--- src/rtl/lbctrl_pkg.sv ---
//------------------------------------------------------------------------------
// Module  : lbctrl_pkg
// Brief   : Shared state encoding, frame size limits and size check for the
//           line buffer scan controller.
// Revision: 1.0
//------------------------------------------------------------------------------
`default_nettype none

package lbctrl_pkg;

    typedef enum logic [2:0] {
        IDLE  = 3'd0,
        ARM   = 3'd1,
        RUN   = 3'd2,
        FLUSH = 3'd3,
        DONE  = 3'd4
    } lbctrl_state_t;

    localparam int unsigned MAX_DIM = 416;
    localparam int unsigned MIN_ROW = 4;
    localparam int unsigned MIN_COL = 2;

    function automatic logic size_ok(input int unsigned rows, input int unsigned cols);
        return (rows >= MIN_ROW) && (rows <= MAX_DIM) &&
               (cols >= MIN_COL) && (cols <= MAX_DIM);
    endfunction

endpackage

`default_nettype wire

--- src/rtl/lbctrl_scan_cnt.sv ---
//------------------------------------------------------------------------------
// Module  : lbctrl_scan_cnt
// Brief   : 2-D slot counter (row fastest) with latched bounds and
//           last-input / last-slot flags.
// Revision: 1.0
//------------------------------------------------------------------------------
`default_nettype none

module lbctrl_scan_cnt
    import lbctrl_pkg::*;
#(
    parameter int MaxRowWidth = 9,
    parameter int MaxColWidth = 9
) (
    input  logic                   Clk,
    input  logic                   Rst,
    input  logic                   load,
    input  logic                   en,
    input  logic [MaxRowWidth-1:0] row_size,
    input  logic [MaxColWidth-1:0] col_size,
    output logic [MaxRowWidth-1:0] row,
    output logic [MaxColWidth-1:0] col,
    output logic                   last_input,
    output logic                   last_slot
);

    localparam logic [MaxRowWidth-1:0] c_row_one = MaxRowWidth'(1);
    localparam logic [MaxColWidth-1:0] c_col_one = MaxColWidth'(1);

    logic [MaxRowWidth-1:0] r_row_size;
    logic [MaxColWidth-1:0] r_col_size;
    logic [MaxRowWidth-1:0] r_row;
    logic [MaxColWidth-1:0] r_col;
    logic                   w_row_wrap;

    assign w_row_wrap = (r_row == r_row_size - c_row_one);

    always_ff @(posedge Clk) begin
        if (Rst) begin
            r_row_size <= '0;
            r_col_size <= '0;
            r_row      <= '0;
            r_col      <= '0;
        end else if (load) begin
            r_row_size <= row_size;
            r_col_size <= col_size;
            r_row      <= '0;
            r_col      <= '0;
        end else if (en) begin
            if (w_row_wrap) begin
                r_row <= '0;
                r_col <= r_col + c_col_one;
            end else begin
                r_row <= r_row + c_row_one;
            end
        end
    end

    assign row        = r_row;
    assign col        = r_col;
    assign last_input = w_row_wrap && (r_col == r_col_size - c_col_one);
    // The frame ends two slots into the second flush line.
    assign last_slot  = (r_row == c_row_one) && (r_col == r_col_size + c_col_one);

endmodule

`default_nettype wire

--- src/rtl/linebuf_scan_ctrl.sv ---
//------------------------------------------------------------------------------
// Module  : linebuf_scan_ctrl
// Brief   : Frame sequencer feeding the 3x3 line buffer: pixel handshake,
//           bottom zero-flush, window count, errors. Optional perf counters
//           under LBCTRL_PERF_CNT_EN.
// Revision: 1.0
//------------------------------------------------------------------------------
`default_nettype none

module linebuf_scan_ctrl
    import lbctrl_pkg::*;
#(
    parameter int DataWidth   = 64,
    parameter int MaxRowWidth = 9,
    parameter int MaxColWidth = 9,
    parameter int WinCntWidth = 18
) (
    input  logic                   Clk,
    input  logic                   Rst,
    input  logic                   start,
    input  logic [MaxRowWidth-1:0] row_in,
    input  logic [MaxColWidth-1:0] col_in,
    input  logic [DataWidth-1:0]   in_data,
    input  logic                   in_valid,
    output logic                   in_ready,
    output logic [DataWidth-1:0]   lb_data,
    output logic [MaxRowWidth-1:0] lb_row_count,
    output logic [MaxColWidth-1:0] lb_col_count,
    input  logic                   lb_window_valid,
    output logic                   busy,
    output logic                   done,
    output logic [WinCntWidth-1:0] win_count,
    output logic                   err_cfg,
    output logic                   err_underrun
`ifdef LBCTRL_PERF_CNT_EN
    ,
    output logic [31:0]            cyc_count,
    output logic [15:0]            underrun_count
`endif
);

    lbctrl_state_t          r_state;
    logic [DataWidth-1:0]   r_lb_data;
    logic [MaxRowWidth-1:0] r_lb_row;
    logic [MaxColWidth-1:0] r_lb_col;
    logic                   r_in_ready;
    logic                   r_busy;
    logic                   r_done;
    logic [WinCntWidth-1:0] r_win_count;
    logic                   r_err_cfg;
    logic                   r_err_underrun;

    logic [MaxRowWidth-1:0] w_row;
    logic [MaxColWidth-1:0] w_col;
    logic                   w_last_input;
    logic                   w_last_slot;
    logic                   w_size_ok;
    logic                   w_start_ok;
    logic                   w_slot_en;
    logic                   w_scan_phase;

    assign w_size_ok    = size_ok(32'(row_in), 32'(col_in));
    assign w_start_ok   = (r_state == IDLE) && start && w_size_ok;
    // RUN and FLUSH register a slot every cycle; ARM only on the first handshake.
    assign w_slot_en    = ((r_state == ARM) && in_valid) || (r_state == RUN) || (r_state == FLUSH);
    assign w_scan_phase = (r_state == RUN) || (r_state == FLUSH) || (r_state == DONE);

    lbctrl_scan_cnt #(
        .MaxRowWidth (MaxRowWidth),
        .MaxColWidth (MaxColWidth)
    ) u_scan_cnt (
        .Clk        (Clk),
        .Rst        (Rst),
        .load       (w_start_ok),
        .en         (w_slot_en),
        .row_size   (row_in),
        .col_size   (col_in),
        .row        (w_row),
        .col        (w_col),
        .last_input (w_last_input),
        .last_slot  (w_last_slot)
    );

    always_ff @(posedge Clk) begin
        if (Rst) begin
            r_state        <= IDLE;
            r_lb_data      <= '0;
            r_lb_row       <= '0;
            r_lb_col       <= '0;
            r_in_ready     <= 1'b0;
            r_busy         <= 1'b0;
            r_done         <= 1'b0;
            r_err_cfg      <= 1'b0;
            r_err_underrun <= 1'b0;
        end else begin
            r_done <= 1'b0;
            case (r_state)
                IDLE: begin
                    if (start) begin
                        if (w_size_ok) begin
                            r_state        <= ARM;
                            r_in_ready     <= 1'b1;
                            r_busy         <= 1'b1;
                            r_err_cfg      <= 1'b0;
                            r_err_underrun <= 1'b0;
                        end else begin
                            r_err_cfg <= 1'b1;
                        end
                    end
                end
                ARM: begin
                    if (in_valid) begin
                        r_lb_data <= in_data;
                        r_lb_row  <= w_row;
                        r_lb_col  <= w_col;
                        r_state   <= RUN;
                    end
                end
                RUN: begin
                    // The line buffer cannot stall: a missing pixel becomes a zero slot.
                    r_lb_data <= in_valid ? in_data : '0;
                    r_lb_row  <= w_row;
                    r_lb_col  <= w_col;
                    if (!in_valid) begin
                        r_err_underrun <= 1'b1;
                    end
                    if (w_last_input) begin
                        r_state    <= FLUSH;
                        r_in_ready <= 1'b0;
                    end
                end
                FLUSH: begin
                    r_lb_data <= '0;
                    r_lb_row  <= w_row;
                    r_lb_col  <= w_col;
                    if (w_last_slot) begin
                        r_state <= DONE;
                        r_done  <= 1'b1;
                    end
                end
                DONE: begin
                    r_lb_data <= '0;
                    r_lb_row  <= '0;
                    r_lb_col  <= '0;
                    r_busy    <= 1'b0;
                    r_state   <= IDLE;
                end
                default: begin
                    r_state <= IDLE;
                end
            endcase
        end
    end

    always_ff @(posedge Clk) begin
        if (Rst) begin
            r_win_count <= '0;
        end else if (w_start_ok) begin
            r_win_count <= '0;
        end else if (w_scan_phase && lb_window_valid) begin
            r_win_count <= r_win_count + WinCntWidth'(1);
        end
    end

    assign in_ready     = r_in_ready;
    assign lb_data      = r_lb_data;
    assign lb_row_count = r_lb_row;
    assign lb_col_count = r_lb_col;
    assign busy         = r_busy;
    assign done         = r_done;
    assign win_count    = r_win_count;
    assign err_cfg      = r_err_cfg;
    assign err_underrun = r_err_underrun;

`ifdef LBCTRL_PERF_CNT_EN
    logic [31:0] r_cyc_count;
    logic [15:0] r_underrun_count;

    // Starts at 2 so the start cycle and the done cycle are both included.
    always_ff @(posedge Clk) begin
        if (Rst) begin
            r_cyc_count      <= '0;
            r_underrun_count <= '0;
        end else if (w_start_ok) begin
            r_cyc_count      <= 32'd2;
            r_underrun_count <= '0;
        end else begin
            if ((r_state == ARM) || (r_state == RUN) || (r_state == FLUSH)) begin
                r_cyc_count <= r_cyc_count + 32'd1;
            end
            if ((r_state == RUN) && !in_valid && (r_underrun_count != 16'hFFFF)) begin
                r_underrun_count <= r_underrun_count + 16'd1;
            end
        end
    end

    assign cyc_count      = r_cyc_count;
    assign underrun_count = r_underrun_count;
`endif

endmodule

`default_nettype wire

--- config.mk ---
export PLATFORM = ihp-sg13g2
export DESIGN_NAME = linebuf_scan_ctrl
export DESIGN_NICKNAME = d
export VERILOG_FILES = /design/src/rtl/lbctrl_pkg.sv /design/src/rtl/lbctrl_scan_cnt.sv /design/src/rtl/linebuf_scan_ctrl.sv
export SDC_FILE = /design/constraint.sdc
export NUM_CORES = 1
export LEC_CHECK = 0
export ABC_AREA = 1
export BUFFER_PORTS_ARGS = -buffer_cell sg13g2_buf_2
export CORE_MARGIN = 24
export CORE_UTILIZATION = 58
export DETAILED_ROUTE_END_ITERATION = 16
export HOLD_SLACK_MARGIN = 0.1
export PLACE_DENSITY = 0.88
export SLEW_MARGIN = 25
export SYNTH_ARGS = -nofsm -noshare
export SYNTH_HDL_FRONTEND = slang
export SYNTH_HIERARCHICAL = 1
export SYNTH_SLANG_ARGS = --single-unit
export TNS_END_PERCENT = 1
--- constraint.sdc ---
create_clock -name Clk -period 4.1 [get_ports Clk]
set_input_delay 0.205 -clock Clk [delete_from_list [all_inputs] [get_ports Clk]]
set_output_delay 0.205 -clock Clk [all_outputs]
set_load 0.01 [all_outputs]
==> metrics.log, run 1 <==
[metrics] overall routing resource usage: 14.0%
[metrics] path type of the worst setup path: flop to flop
[metrics] number of levels the H-tree was split into: 5
[metrics] Syn Inst Count: 819
[metrics] Startpoint Class: flop
[metrics] delay contributed by the slowest stage of the critical path: 0.32 ns
[metrics] starting density of the core: 60.1%
[metrics] area fraction of the dominant cell type after synthesis: 54.9%
[metrics] TritonCTS Buffers: 49
[metrics] worst hold path class: input port to flop
[metrics] Buf/Inv on CP: 5
[metrics] wire length of the first global-routing pass: 60600 um
[metrics] TritonCTS clock tree: built
[metrics] remaining design rule violation count: 0
[metrics] category of cells accounting for the largest share of critical-path delay: buffers and inverters
[metrics] worst hold path depth: 4
[metrics] primary flip-flop cell chosen by synthesis mapping: sg13g2_dfrbpq_1
[metrics] reg-to-reg startpoint: r_state[1]$_SDFFE_PP0P_
[metrics] PostCTS Resize Cnt: 0
[metrics] die outline width: 197 um
[metrics] register area share after synthesis: 54.9%
[metrics] Vias/cell: 6.37
[metrics] estimated wirelength of the detail-placed design: 22900 um
[metrics] cell with the biggest individual delay on the critical path: sg13g2_nand2_1
[metrics] critical path cell sequence: nor2_2 > nor2_1 > o21ai_1 > nand2_1 > inv_1 > buf_1 > buf_1 > buf_1 > buf_1 > a22oi_1 > nor2_1
[metrics] number of global-route vias before repair: 7831
[metrics] most frequent cells after synthesis: sg13g2_dfrbpq_1, sg13g2_nor2_1, sg13g2_a21oi_1
[metrics] endpoint of the worst register-to-register path: lb_col_count[6]$_SDFFE_PP0P_
[metrics] distinct cell type count after synthesis: 30
[metrics] # port buffers: 191
[metrics] Yosys reg bits: 144
[metrics] netlist area before placement: 12900 um^2
[metrics] violated checks: max-fanout violations
[metrics] maximum net fanout on the critical path: 8
[metrics] Rel. slew slack: 87.2%
[metrics] count of clock tree sinks: 144
[metrics] clock network latency to the later pin of the worst-skew pair: 0.38 ns
[metrics] antenna violations before repair: 0
[metrics] max-slew violation total from the final report: 0
[metrics] number of failing hold endpoints at the final stage: 0
[metrics] Placer Congestion: 0.622
[metrics] Hold Crit Endpoint: r_state[1]$_SDFFE_PP0P_
[metrics] via count of the routed design: 8410
[metrics] synthesized area per cell: 15.7 um^2
[metrics] buffer type at the clock tree root: sg13g2_buf_8
[metrics] cell leakage power: 354 nW
[metrics] die outline height: 197 um
[metrics] final worst path period share: 51.2%
[metrics] post-detailed-routing wire length: 41600 um
[metrics] CP Capture Type: flop
[metrics] cell accounting for the most synthesized area: sg13g2_dfrbpq_1
[metrics] net total in the final layout: 1394
[metrics] status: finished, violations left
[metrics] number of search-and-repair iterations in the first detailed-routing pass: 5
[metrics] fraction of final layout cells sized beyond drive strength 1: 19.5%
[metrics] Post-Route Setup TNS: 0 ns
[metrics] ratio of total power to cell area: 305 nW/um^2
[metrics] library cell appearing most often on the critical path: sg13g2_buf_1
[metrics] WP data arrival: 2.33 ns
[metrics] leading cell types by total area after synthesis: sg13g2_dfrbpq_1, sg13g2_nor2_1, sg13g2_a21oi_1
[metrics] die outline area: 38800 um^2
[metrics] n_taps: 0
[metrics] crit path time final: 2.10 ns
[metrics] slew at the pin closest to its max-slew limit: 0.320 ns
[metrics] total inserted antenna cells: 0
[metrics] Routed WL per cell: 31.5 um
[metrics] synthesis warning total: 4
[metrics] post-synthesis to final-layout area growth: 45.5%
[metrics] final worst clock skew: 0.0192 ns
[metrics] pins over their fanout limit: 1
[metrics] drt first-iter violations: 1107
[metrics] standard-cell rows: 38
[metrics] setup repair after global routing missed its margin: false
[metrics] required time reported for the critical path endpoint: 4.33 ns
[metrics] Top-Level Pins: 192
[metrics] crit path launch: r_state[1]$_SDFFE_PP0P_
[metrics] Tot Pwr: 5.70 mW
[metrics] overall overflow remaining after global route: 0
[metrics] largest net degree at the start of global routing: 17
[metrics] ANT nets after route: 0
[metrics] final-report setup violation count: 0
[metrics] clock input transition at the sequential cells of the worst setup and hold paths: 0.03 ns
[metrics] peak supply drop: 0.00261 V
[metrics] highest achievable clock rate: 0.476 GHz
[metrics] maximum root-to-sink buffer count: 3
[metrics] core outline area: 21400 um^2
[metrics] depth of the most critical reg-to-reg path: 11
[metrics] Register-to-Register Setup Slack: 2.00 ns
[metrics] most frequently used cell type in the post-synthesis netlist: sg13g2_dfrbpq_1
[metrics] total of max-cap violations: 0
[metrics] startpoint of the most critical hold path: Rst
-- repair_timing --
action | CTS | global route
hold endpoints to repair | 85 | 0
hold buffers | 85 | 0
setup buffers | 0 | 0
-- cell type report --
| type | instances | area [um^2] |
|---|---|---|
| multi-input cells | 571 | 5120 |
| clock buffers | 49 | 1500 |
| fillers | 587 | 2670 |
| clock inverters | 16 | 87.1 |
| inverters | 58 | 319 |
| flip-flops and latches | 144 | 7050 |
| repair buffers | 339 | 3580 |
| tie cells | 144 | 1050 |
-- cell families (layout without fill, tap and decap cells) --
kind of cell | count (synthesis) | in the layout | share of synthesized area [%]
other cells | 2 | 144 | 0.113
flops | 144 | 144 | 54.9
xor+xnor | 31 | 31 | 3.50
simple gates | 325 | 325 | 20.8
buf+inv | 102 | 462 | 5.18
compound gates | 215 | 215 | 15.5
-- how the worst max path moves through the flow --
stage / end / cells past startpoint
global route: lb_col_count[7]$_SDFFE_PP0P_ / 11
detailed placement: lb_col_count[7]$_SDFFE_PP0P_ / 11
floorplan: u_scan_cnt/row[7]$_SDFFE_PP0P_ / 12
finish: lb_col_count[6]$_SDFFE_PP0P_ / 11
CTS: lb_row_count[1]$_SDFFE_PP0P_ / 11
global placement: lb_row_count[1]$_SDFFE_PP0P_ / 11
-- worst register-to-register path, stage delays in order (launching register included) --
cell,delay [ns]
sg13g2_dfrbpq_1,0.24
sg13g2_nor2_2,0.10
sg13g2_nor2_1,0.06
sg13g2_o21ai_1,0.09
sg13g2_nand2_1,0.32
sg13g2_inv_1,0.21
sg13g2_buf_1,0.23
sg13g2_buf_1,0.21
sg13g2_buf_1,0.17
sg13g2_buf_1,0.18
sg13g2_a22oi_1,0.09
sg13g2_nor2_1,0.08
-- cells in the final DEF (no fill, tap or decap), types with 35 or more instances in the layout --
cell type             count
sg13g2_a21oi_1           98
sg13g2_buf_1             63
sg13g2_buf_2            191
sg13g2_dfrbpq_1         144
sg13g2_dlygate4sd3_1     85
sg13g2_inv_1             72
sg13g2_nand2_1           66
sg13g2_nor2_1           140
sg13g2_nor3_1            35
sg13g2_o21ai_1           95
sg13g2_tiehi            144
-- where the power goes --
group / total (mW) / internal (mW) / switching (mW)
sequential: 2.49 / 2.33 / 0.153
combinational: 1.48 / 0.506 / 0.977
clock: 1.73 / 1.17 / 0.562
total: 5.70 / 4.01 / 1.69
-- per-stage QoR --
stage	cells	hold WS, ns	util (%)	area [um^2]	setup slack, ns
floorplan	961	0.285	-	13900	2.47
detailed placement	1171	0.290	73.6	15700	2.30
CTS	1321	0.109	87.5	18700	2.20
global route	1321	0.144	87.5	18700	1.87
finish	1321	0.131	87.5	18700	2.00
global placement	1171	0.277	73.6	15700	2.34
-- flip-flops by register name, indices dropped and copies added (netlist names) --
register	flops
u_scan_cnt/col	9
win_count	18
err_underrun	1
lb_col_count	9
err_cfg	1
u_scan_cnt/row	9
done	1
lb_row_count	9
u_scan_cnt/r_row_size	9
u_scan_cnt/r_col_size	9
r_state	3
busy	1
lb_data	64
in_ready	1
-- per-layer routing --
metal	up-vias	wire length [um]	global-route usage [%]
Metal5	-	264	0
Metal4	44	5050	2.36
Metal3	709	16900	19.6
Metal2	3934	19400	35.9
Metal1	3723	-	-
Note: power is estimated with default switching activity, not from simulation.
==> run 2, diff against run 1 <==
--- a/config.mk
+++ b/config.mk
@@ -5,13 +5,13 @@
 export SDC_FILE = /design/constraint.sdc
 export NUM_CORES = 1
 export LEC_CHECK = 0
-export ABC_AREA = 1
+export ABC_AREA = 0
 export BUFFER_PORTS_ARGS = -buffer_cell sg13g2_buf_2
 export CORE_MARGIN = 24
-export CORE_UTILIZATION = 58
+export CORE_UTILIZATION = 54
 export DETAILED_ROUTE_END_ITERATION = 16
 export HOLD_SLACK_MARGIN = 0.1
-export PLACE_DENSITY = 0.88
+export PLACE_DENSITY = 0.83
 export SLEW_MARGIN = 25
 export SYNTH_ARGS = -nofsm -noshare
 export SYNTH_HDL_FRONTEND = slang
==> constraint.sdc (replaced) <==
create_clock -name Clk -period 2.1 [get_ports Clk]
set_input_delay 0.105 -clock Clk [delete_from_list [all_inputs] [get_ports Clk]]
set_output_delay 0.105 -clock Clk [all_outputs]
set_load 0.01 [all_outputs]
==> metrics.log, run 2 <==
[metrics] total of max-cap violations: 0
[metrics] overall routing resource usage: 12.2%
[metrics] clock input transition at the sequential cells of the worst setup and hold paths: 0.03 ns
[metrics] Placer Congestion: 0.646
[metrics] synthesis warning total: 4
[metrics] TritonCTS clock tree: built
[metrics] category of cells accounting for the largest share of critical-path delay: buffers and inverters
[metrics] final worst clock skew: 0.0166 ns
[metrics] worst slack at placement: 0.399 ns
[metrics] global routing Metal2 resource utilization: 30.7%
[metrics] endpoint of the worst register-to-register path: lb_data[7]$_SDFFE_PP0P_
[metrics] worst hold path class: input port to flop
[metrics] number of levels the H-tree was split into: 5
[metrics] status: finished, violations left
[metrics] filler cell count in the final layout: 874
[metrics] Rel. slew slack: 87.4%
[metrics] drt first-iter violations: 525
[metrics] cell leakage power: 451 nW
[metrics] peak supply drop: 0.00618 V
[metrics] Metal4 track utilization from global routing: 1.30%
[metrics] flip-flop count of the largest register, all copies and words added: 64
[metrics] starting density of the core: 55.5%
[metrics] total inserted antenna cells: 0
[metrics] via count of the routed design: 7630
[metrics] share of the core filled with cells: 80.2%
[metrics] leading cell types by total area after synthesis: sg13g2_dfrbpq_1, sg13g2_a22oi_1, sg13g2_nor2_1
[metrics] final worst path period share: 92.5%
[metrics] cell accounting for the most synthesized area: sg13g2_dfrbpq_1
[metrics] Tot Pwr: 7.95 mW
[metrics] GR peak layer: Metal2
[metrics] core outline area: 23400 um^2
[metrics] Buf/Inv on CP: 4
[metrics] fraction of final layout cells sized beyond drive strength 1: 20.5%
[metrics] setup repair after global routing missed its margin: false
[metrics] most frequent cells after synthesis: sg13g2_dfrbpq_1, sg13g2_nor2_1, sg13g2_a22oi_1
[metrics] Hold Crit Endpoint: u_scan_cnt/r_row_size[1]$_SDFFE_PP0P_
[metrics] number of failing hold endpoints at the final stage: 0
[metrics] startpoint of the most critical hold path: row_in[1]
[metrics] post-detailed-routing wire length: 38400 um
[metrics] TritonCTS Buffers: 49
[metrics] required time reported for the critical path endpoint: 2.35 ns
[metrics] Register-to-Register Setup Slack: 0.16 ns
[metrics] leading cell types in the layout, fill and taps excluded: sg13g2_buf_2, sg13g2_dfrbpq_1, sg13g2_tiehi, sg13g2_nor2_1, sg13g2_dlygate4sd3_1
[metrics] Startpoint Class: flop
[metrics] worst hold path depth: 4
[metrics] standard-cell rows: 40
[metrics] worst setup slack after layout: 0.157 ns
[metrics] cell with the biggest individual delay on the critical path: sg13g2_dlygate4sd3_1
[metrics] path type of the worst setup path: flop to flop
[metrics] depth of the most critical reg-to-reg path: 8
[metrics] die outline area: 41200 um^2
[metrics] CP Capture Type: flop
[metrics] Top-Level Pins: 192
[metrics] highest achievable clock rate: 0.515 GHz
[metrics] WP data arrival: 2.20 ns
[metrics] maximum root-to-sink buffer count: 3
[metrics] ANT nets after route: 0
[metrics] Yosys reg bits: 144
[metrics] violated checks: max-fanout violations
[metrics] # port buffers: 191
[metrics] wire length of the first global-routing pass: 56900 um
[metrics] estimated wirelength of the detail-placed design: 23300 um
[metrics] buffer type at the clock tree root: sg13g2_buf_8
[metrics] primary flip-flop cell chosen by synthesis mapping: sg13g2_dfrbpq_1
[metrics] number of global-route vias before repair: 7462
[metrics] n_taps: 0
[metrics] clock network latency to the later pin of the worst-skew pair: 0.38 ns
[metrics] antenna violations before repair: 0
[metrics] ratio of total power to cell area: 424 nW/um^2
[metrics] overall overflow remaining after global route: 0
[metrics] delay contributed by the slowest stage of the critical path: 0.38 ns
[metrics] Syn Inst Count: 757
[metrics] library cell appearing most often on the critical path: sg13g2_buf_1
[metrics] most frequent standard cell in the layout excluding fill and tap cells: sg13g2_buf_2
[metrics] Metal3 Track Usage GR: 18.3%
[metrics] maximum net fanout on the critical path: 8
[metrics] Post-Route Setup TNS: 0 ns
[metrics] distinct cell type count after synthesis: 35
[metrics] die outline height: 203 um
[metrics] slew at the pin closest to its max-slew limit: 0.317 ns
[metrics] register area share after synthesis: 54.4%
[metrics] reg-to-reg startpoint: r_state[1]$_SDFFE_PP0P_
[metrics] crit path time final: 1.94 ns
[metrics] Vias/cell: 6.07
[metrics] PostCTS Resize Cnt: 0
[metrics] Routed WL per cell: 30.5 um
[metrics] pins over their fanout limit: 1
[metrics] synthesized area per cell: 17.1 um^2
[metrics] count of clock tree sinks: 144
[metrics] number of search-and-repair iterations in the first detailed-routing pass: 5
[metrics] final-report setup violation count: 0
[metrics] net total in the final layout: 1330
[metrics] critical path cell sequence: buf_1 > xnor2_1 > nor3_1 > buf_1 > buf_1 > a22oi_1 > nor2_1 > dlygate4sd3_1
[metrics] most frequently used cell type in the post-synthesis netlist: sg13g2_dfrbpq_1
[metrics] largest net degree at the start of global routing: 17
[metrics] post-synthesis to final-layout area growth: 44.7%
[metrics] netlist area before placement: 13000 um^2
[metrics] max-slew violation total from the final report: 0
[metrics] area fraction of the dominant cell type after synthesis: 54.4%
[metrics] remaining design rule violation count: 0
[metrics] die outline width: 203 um
==> run 2: cell count changes after synthesis, moves of 12 or more <==
cell,before,now
sg13g2_a22oi_1,19,71
sg13g2_a21oi_1,98,59
sg13g2_o21ai_1,95,18
sg13g2_nor2_1,140,91
sg13g2_nand2b_1,8,23
sg13g2_nand4_1,11,23
sg13g2_buf_2,2,15
sg13g2_inv_1,56,26
==> run 2: worst reg2reg max path, stage by stage, from the launching register on <==
cell	delay [ns]
sg13g2_dfrbpq_1	0.19
sg13g2_buf_1	0.18
sg13g2_xnor2_1	0.11
sg13g2_nor3_1	0.26
sg13g2_buf_1	0.29
sg13g2_buf_1	0.25
sg13g2_a22oi_1	0.11
sg13g2_nor2_1	0.07
sg13g2_dlygate4sd3_1	0.38
==> run 2: through the flow <==
stage               hold slack (ns)  instances  instance area [um^2]
global route                  0.269       1257                 18700
detailed placement            0.290       1105                 15700
CTS                           0.269       1257                 18700
finish                        0.295       1257                 18700
global placement              0.287       1105                 15700
floorplan                     0.211        899                 14000
==> run 2: metal layers <==
layer / routed length, um / vias up
Metal5: 113 / -
Metal4: 2860 / 16
Metal3: 16500 / 409
Metal2: 18900 / 3575
Metal1: - / 3630
==> run 2: cell families after synthesis <==
kind of cell / share of synthesized area (%)
XOR/XNOR: 4.82
buffers and inverters: 4.65
AO/OA/AOI/OAI: 12.1
multiplexers: 1.12
flip-flops: 54.4
other: 0.112
AND/OR/NAND/NOR: 22.8
==> run 2: how the worst max path moves through the flow <==
stage	slack (ns)	depth (start not counted)	end	startpoint
4_1_cts	0.33	8	lb_data[7]$_SDFFE_PP0P_	r_state[1]$_SDFFE_PP0P_
3_3_place_gp	0.51	9	r_state[0]$_SDFFE_PP0P_	u_scan_cnt/row[3]$_SDFFE_PP0P_
6_report	0.16	8	lb_data[7]$_SDFFE_PP0P_	r_state[1]$_SDFFE_PP0P_
5_1_grt	0.06	8	lb_data[7]$_SDFFE_PP0P_	r_state[1]$_SDFFE_PP0P_
3_5_place_dp	0.40	9	r_state[0]$_SDFFE_PP0P_	u_scan_cnt/row[3]$_SDFFE_PP0P_
2_1_floorplan	0.47	10	u_scan_cnt/col[8]$_SDFFE_PP0P_	r_state[0]$_SDFFE_PP0P_
==> run 2: layout make-up <==
cell class	count	area (um^2)	area share [%]
Sequential cell	144	7050	37.6
Multi-Input combinational cell	535	5290	28.2
Timing Repair Buffer	343	3630	19.3
Clock buffer	49	1500	8.02
Tie cell	144	1050	5.58
Inverter	26	142	0.755
Clock inverter	16	87.1	0.465
==> run 2: timing repair <==
item                                   in CTS  in global routing
hold buffers                               87                  0
setup buffers                               0                  0
endpoints found under the hold margin      96                  0
==> run 2: where the power goes <==
group | total (mW) | internal, mW | switching, mW
Clock | 3.34 | 2.28 | 1.06
Combinational | 0.701 | 0.310 | 0.391
Sequential | 3.90 | 3.85 | 0.0556
==> run 3, diff against run 2 <==
--- a/config.mk
+++ b/config.mk
@@ -6,12 +6,15 @@
 export NUM_CORES = 1
 export LEC_CHECK = 0
 export ABC_AREA = 0
+export ABC_CLOCK_PERIOD_IN_PS = 2100
 export BUFFER_PORTS_ARGS = -buffer_cell sg13g2_buf_2
+export CELL_PAD_IN_SITES_DETAIL_PLACEMENT = 0
+export CELL_PAD_IN_SITES_GLOBAL_PLACEMENT = 2
 export CORE_MARGIN = 24
-export CORE_UTILIZATION = 54
+export CORE_UTILIZATION = 35
 export DETAILED_ROUTE_END_ITERATION = 16
 export HOLD_SLACK_MARGIN = 0.1
-export PLACE_DENSITY = 0.83
+export PLACE_DENSITY = 0.82
 export SLEW_MARGIN = 25
 export SYNTH_ARGS = -nofsm -noshare
 export SYNTH_HDL_FRONTEND = slang
==> metrics.log, run 3 (synthesized netlist as in run 2, its figures left out) <==
[metrics] Hold-fix buffers, CTS: 86
[metrics] final-report setup violation count: 0
[metrics] final worst path period share: 84.2%
[metrics] number of search-and-repair iterations in the first detailed-routing pass: 4
[metrics] die outline width: 240 um
[metrics] Post-Route Setup TNS: 0 ns
[metrics] highest achievable clock rate: 0.565 GHz
[metrics] max-slew violation total from the final report: 0
[metrics] # port buffers: 191
[metrics] largest net degree at the start of global routing: 17
[metrics] via count of the routed design: 6781
[metrics] Startpoint Class: flop
[metrics] worst hold path class: input port to flop
[metrics] crit path time final: 1.77 ns
[metrics] TritonCTS Buffers: 49
[metrics] flip-flop count of the largest register, all copies and words added: 64
[metrics] worst slack at placement: 0.401 ns
[metrics] worst setup slack after layout: 0.332 ns
[metrics] required time reported for the critical path endpoint: 2.35 ns
[metrics] clock network latency to the later pin of the worst-skew pair: 0.37 ns
[metrics] leading cell types in the layout, fill and taps excluded: sg13g2_buf_2, sg13g2_dfrbpq_1, sg13g2_tiehi, sg13g2_nor2_1, sg13g2_dlygate4sd3_1
[metrics] TritonCTS clock tree: built
[metrics] die outline height: 240 um
[metrics] pins over their fanout limit: 1
[metrics] clock input transition at the sequential cells of the worst setup and hold paths: 0.03 ns
[metrics] number of levels the H-tree was split into: 5
[metrics] most frequent standard cell in the layout excluding fill and tap cells: sg13g2_buf_2
[metrics] number of buffers added for setup after CTS: 0
[metrics] buffer type at the clock tree root: sg13g2_buf_8
[metrics] overall routing resource usage: 7.37%
[metrics] antenna violations before repair: 0
[metrics] multi-input combinational cell area: 5290 um^2
[metrics] ratio of total power to cell area: 418 nW/um^2
[metrics] n_taps: 0
[metrics] remaining design rule violation count: 0
[metrics] overall overflow remaining after global route: 0
[metrics] post-detailed-routing wire length: 32600 um
[metrics] fraction of final layout cells sized beyond drive strength 1: 20.4%
[metrics] total of max-cap violations: 0
[metrics] status: finished, violations left
[metrics] die outline area: 57800 um^2
[metrics] WP data arrival: 2.02 ns
[metrics] maximum net fanout on the critical path: 8
[metrics] setup repair after global routing missed its margin: false
[metrics] Placer Congestion: 0.610
[metrics] drt first-iter violations: 331
[metrics] peak supply drop: 0.0105 V
[metrics] wire length of the first global-routing pass: 49500 um
[metrics] Routed WL per cell: 25.8 um
[metrics] count of clock tree sinks: 144
[metrics] filler cell count in the final layout: 2085
[metrics] post-synthesis to final-layout area growth: 44.9%
[metrics] PostCTS Resize Cnt: 0
[metrics] estimated wirelength of the detail-placed design: 24300 um
[metrics] Top-Level Pins: 192
[metrics] number of global-route vias before repair: 7343
[metrics] sequential cell area: 7050 um^2
[metrics] total inserted antenna cells: 0
[metrics] net total in the final layout: 1336
[metrics] standard-cell rows: 50
[metrics] core outline area: 36300 um^2
[metrics] cell leakage power: 1210 nW
[metrics] ANT nets after route: 0
[metrics] violated checks: max-fanout violations
[metrics] CP Capture Type: flop
[metrics] path type of the worst setup path: flop to flop
[metrics] starting density of the core: 35.7%
[metrics] slew at the pin closest to its max-slew limit: 0.332 ns
[metrics] number of failing hold endpoints at the final stage: 0
[metrics] maximum root-to-sink buffer count: 3
[metrics] Vias/cell: 5.37
[metrics] final worst clock skew: 0.00484 ns
[metrics] Rel. slew slack: 86.8%
==> run 3: cell count changes in the layout (fill, tap and decap cells not counted), sizes merged <==
cell	change
dlygate4sd3	-1
buf	+7
==> run 3: layout make-up <==
cell class                      instances  area share, %
Inverter                               26          0.754
Multi-Input combinational cell        535           28.2
Clock inverter                         16          0.464
Clock buffer                           49           8.01
Timing Repair Buffer                  349           19.5
Tie cell                              144           5.57
Sequential cell                       144           37.6
==> run 3: routing by layer <==
| metal | vias to the layer above | track usage (%) | wire length (um) |
|---|---|---|---|
| Metal1 | 3628 | - | - |
| Metal2 | 3120 | 16.3 | 15900 |
| Metal3 | 33 | 13.4 | 16500 |
| Metal4 | 0 | 0 | 197 |
| Metal5 | - | 0 | 0 |
==> run 3: power breakdown <==
| group | switching [mW] | internal [mW] |
|---|---|---|
| Sequential | 0.0481 | 3.85 |
| Clock | 1.01 | 2.28 |
| Combinational | 0.352 | 0.312 |
| Total | 1.41 | 6.44 |
==> run 3: worst paths after layout <==
check                                          end                     from  cells past startpoint  slack, ns
max          u_scan_cnt/r_col_size[7]$_SDFFE_PP0P_  r_state[0]$_SDFFE_PP0P_                      8       0.33
min                        r_state[0]$_SDFFE_PP0P_                col_in[7]                      6       0.17
min reg2reg                r_state[0]$_SDFFE_PP0P_  r_state[2]$_SDFFE_PP0P_                      1       0.27
max reg2reg  u_scan_cnt/r_col_size[7]$_SDFFE_PP0P_  r_state[0]$_SDFFE_PP0P_                      8       0.33
==> run 3: critical path: stages (launching register included) <==
cell and delay, ns:
sg13g2_dfrbpq_1 0.24, sg13g2_nor3_1 0.21, sg13g2_o21ai_1 0.09, sg13g2_or4_2 0.28, sg13g2_inv_1 0.13, sg13g2_buf_1 0.19, sg13g2_nand2_1 0.08, sg13g2_a21oi_1 0.07
sg13g2_dlygate4sd3_1 0.37
==> run 3: metrics by stage <==
| stage | area (um^2) | util [%] | power, mW | hold WS [ns] | cells |
|---|---|---|---|---|---|
| 3_3_place_gp | 15800 | 43.5 | 4.48 | 0.259 | 1112 |
| 2_1_floorplan | 14000 | - | 4.27 | 0.211 | 899 |
| 5_1_grt | 18800 | 51.7 | 8.11 | 0.164 | 1263 |
| 6_report | 18800 | 51.7 | 7.85 | 0.165 | 1263 |
| 3_5_place_dp | 15800 | 43.5 | 4.48 | 0.264 | 1112 |
| 4_1_cts | 18800 | 51.7 | 7.89 | 0.151 | 1263 |
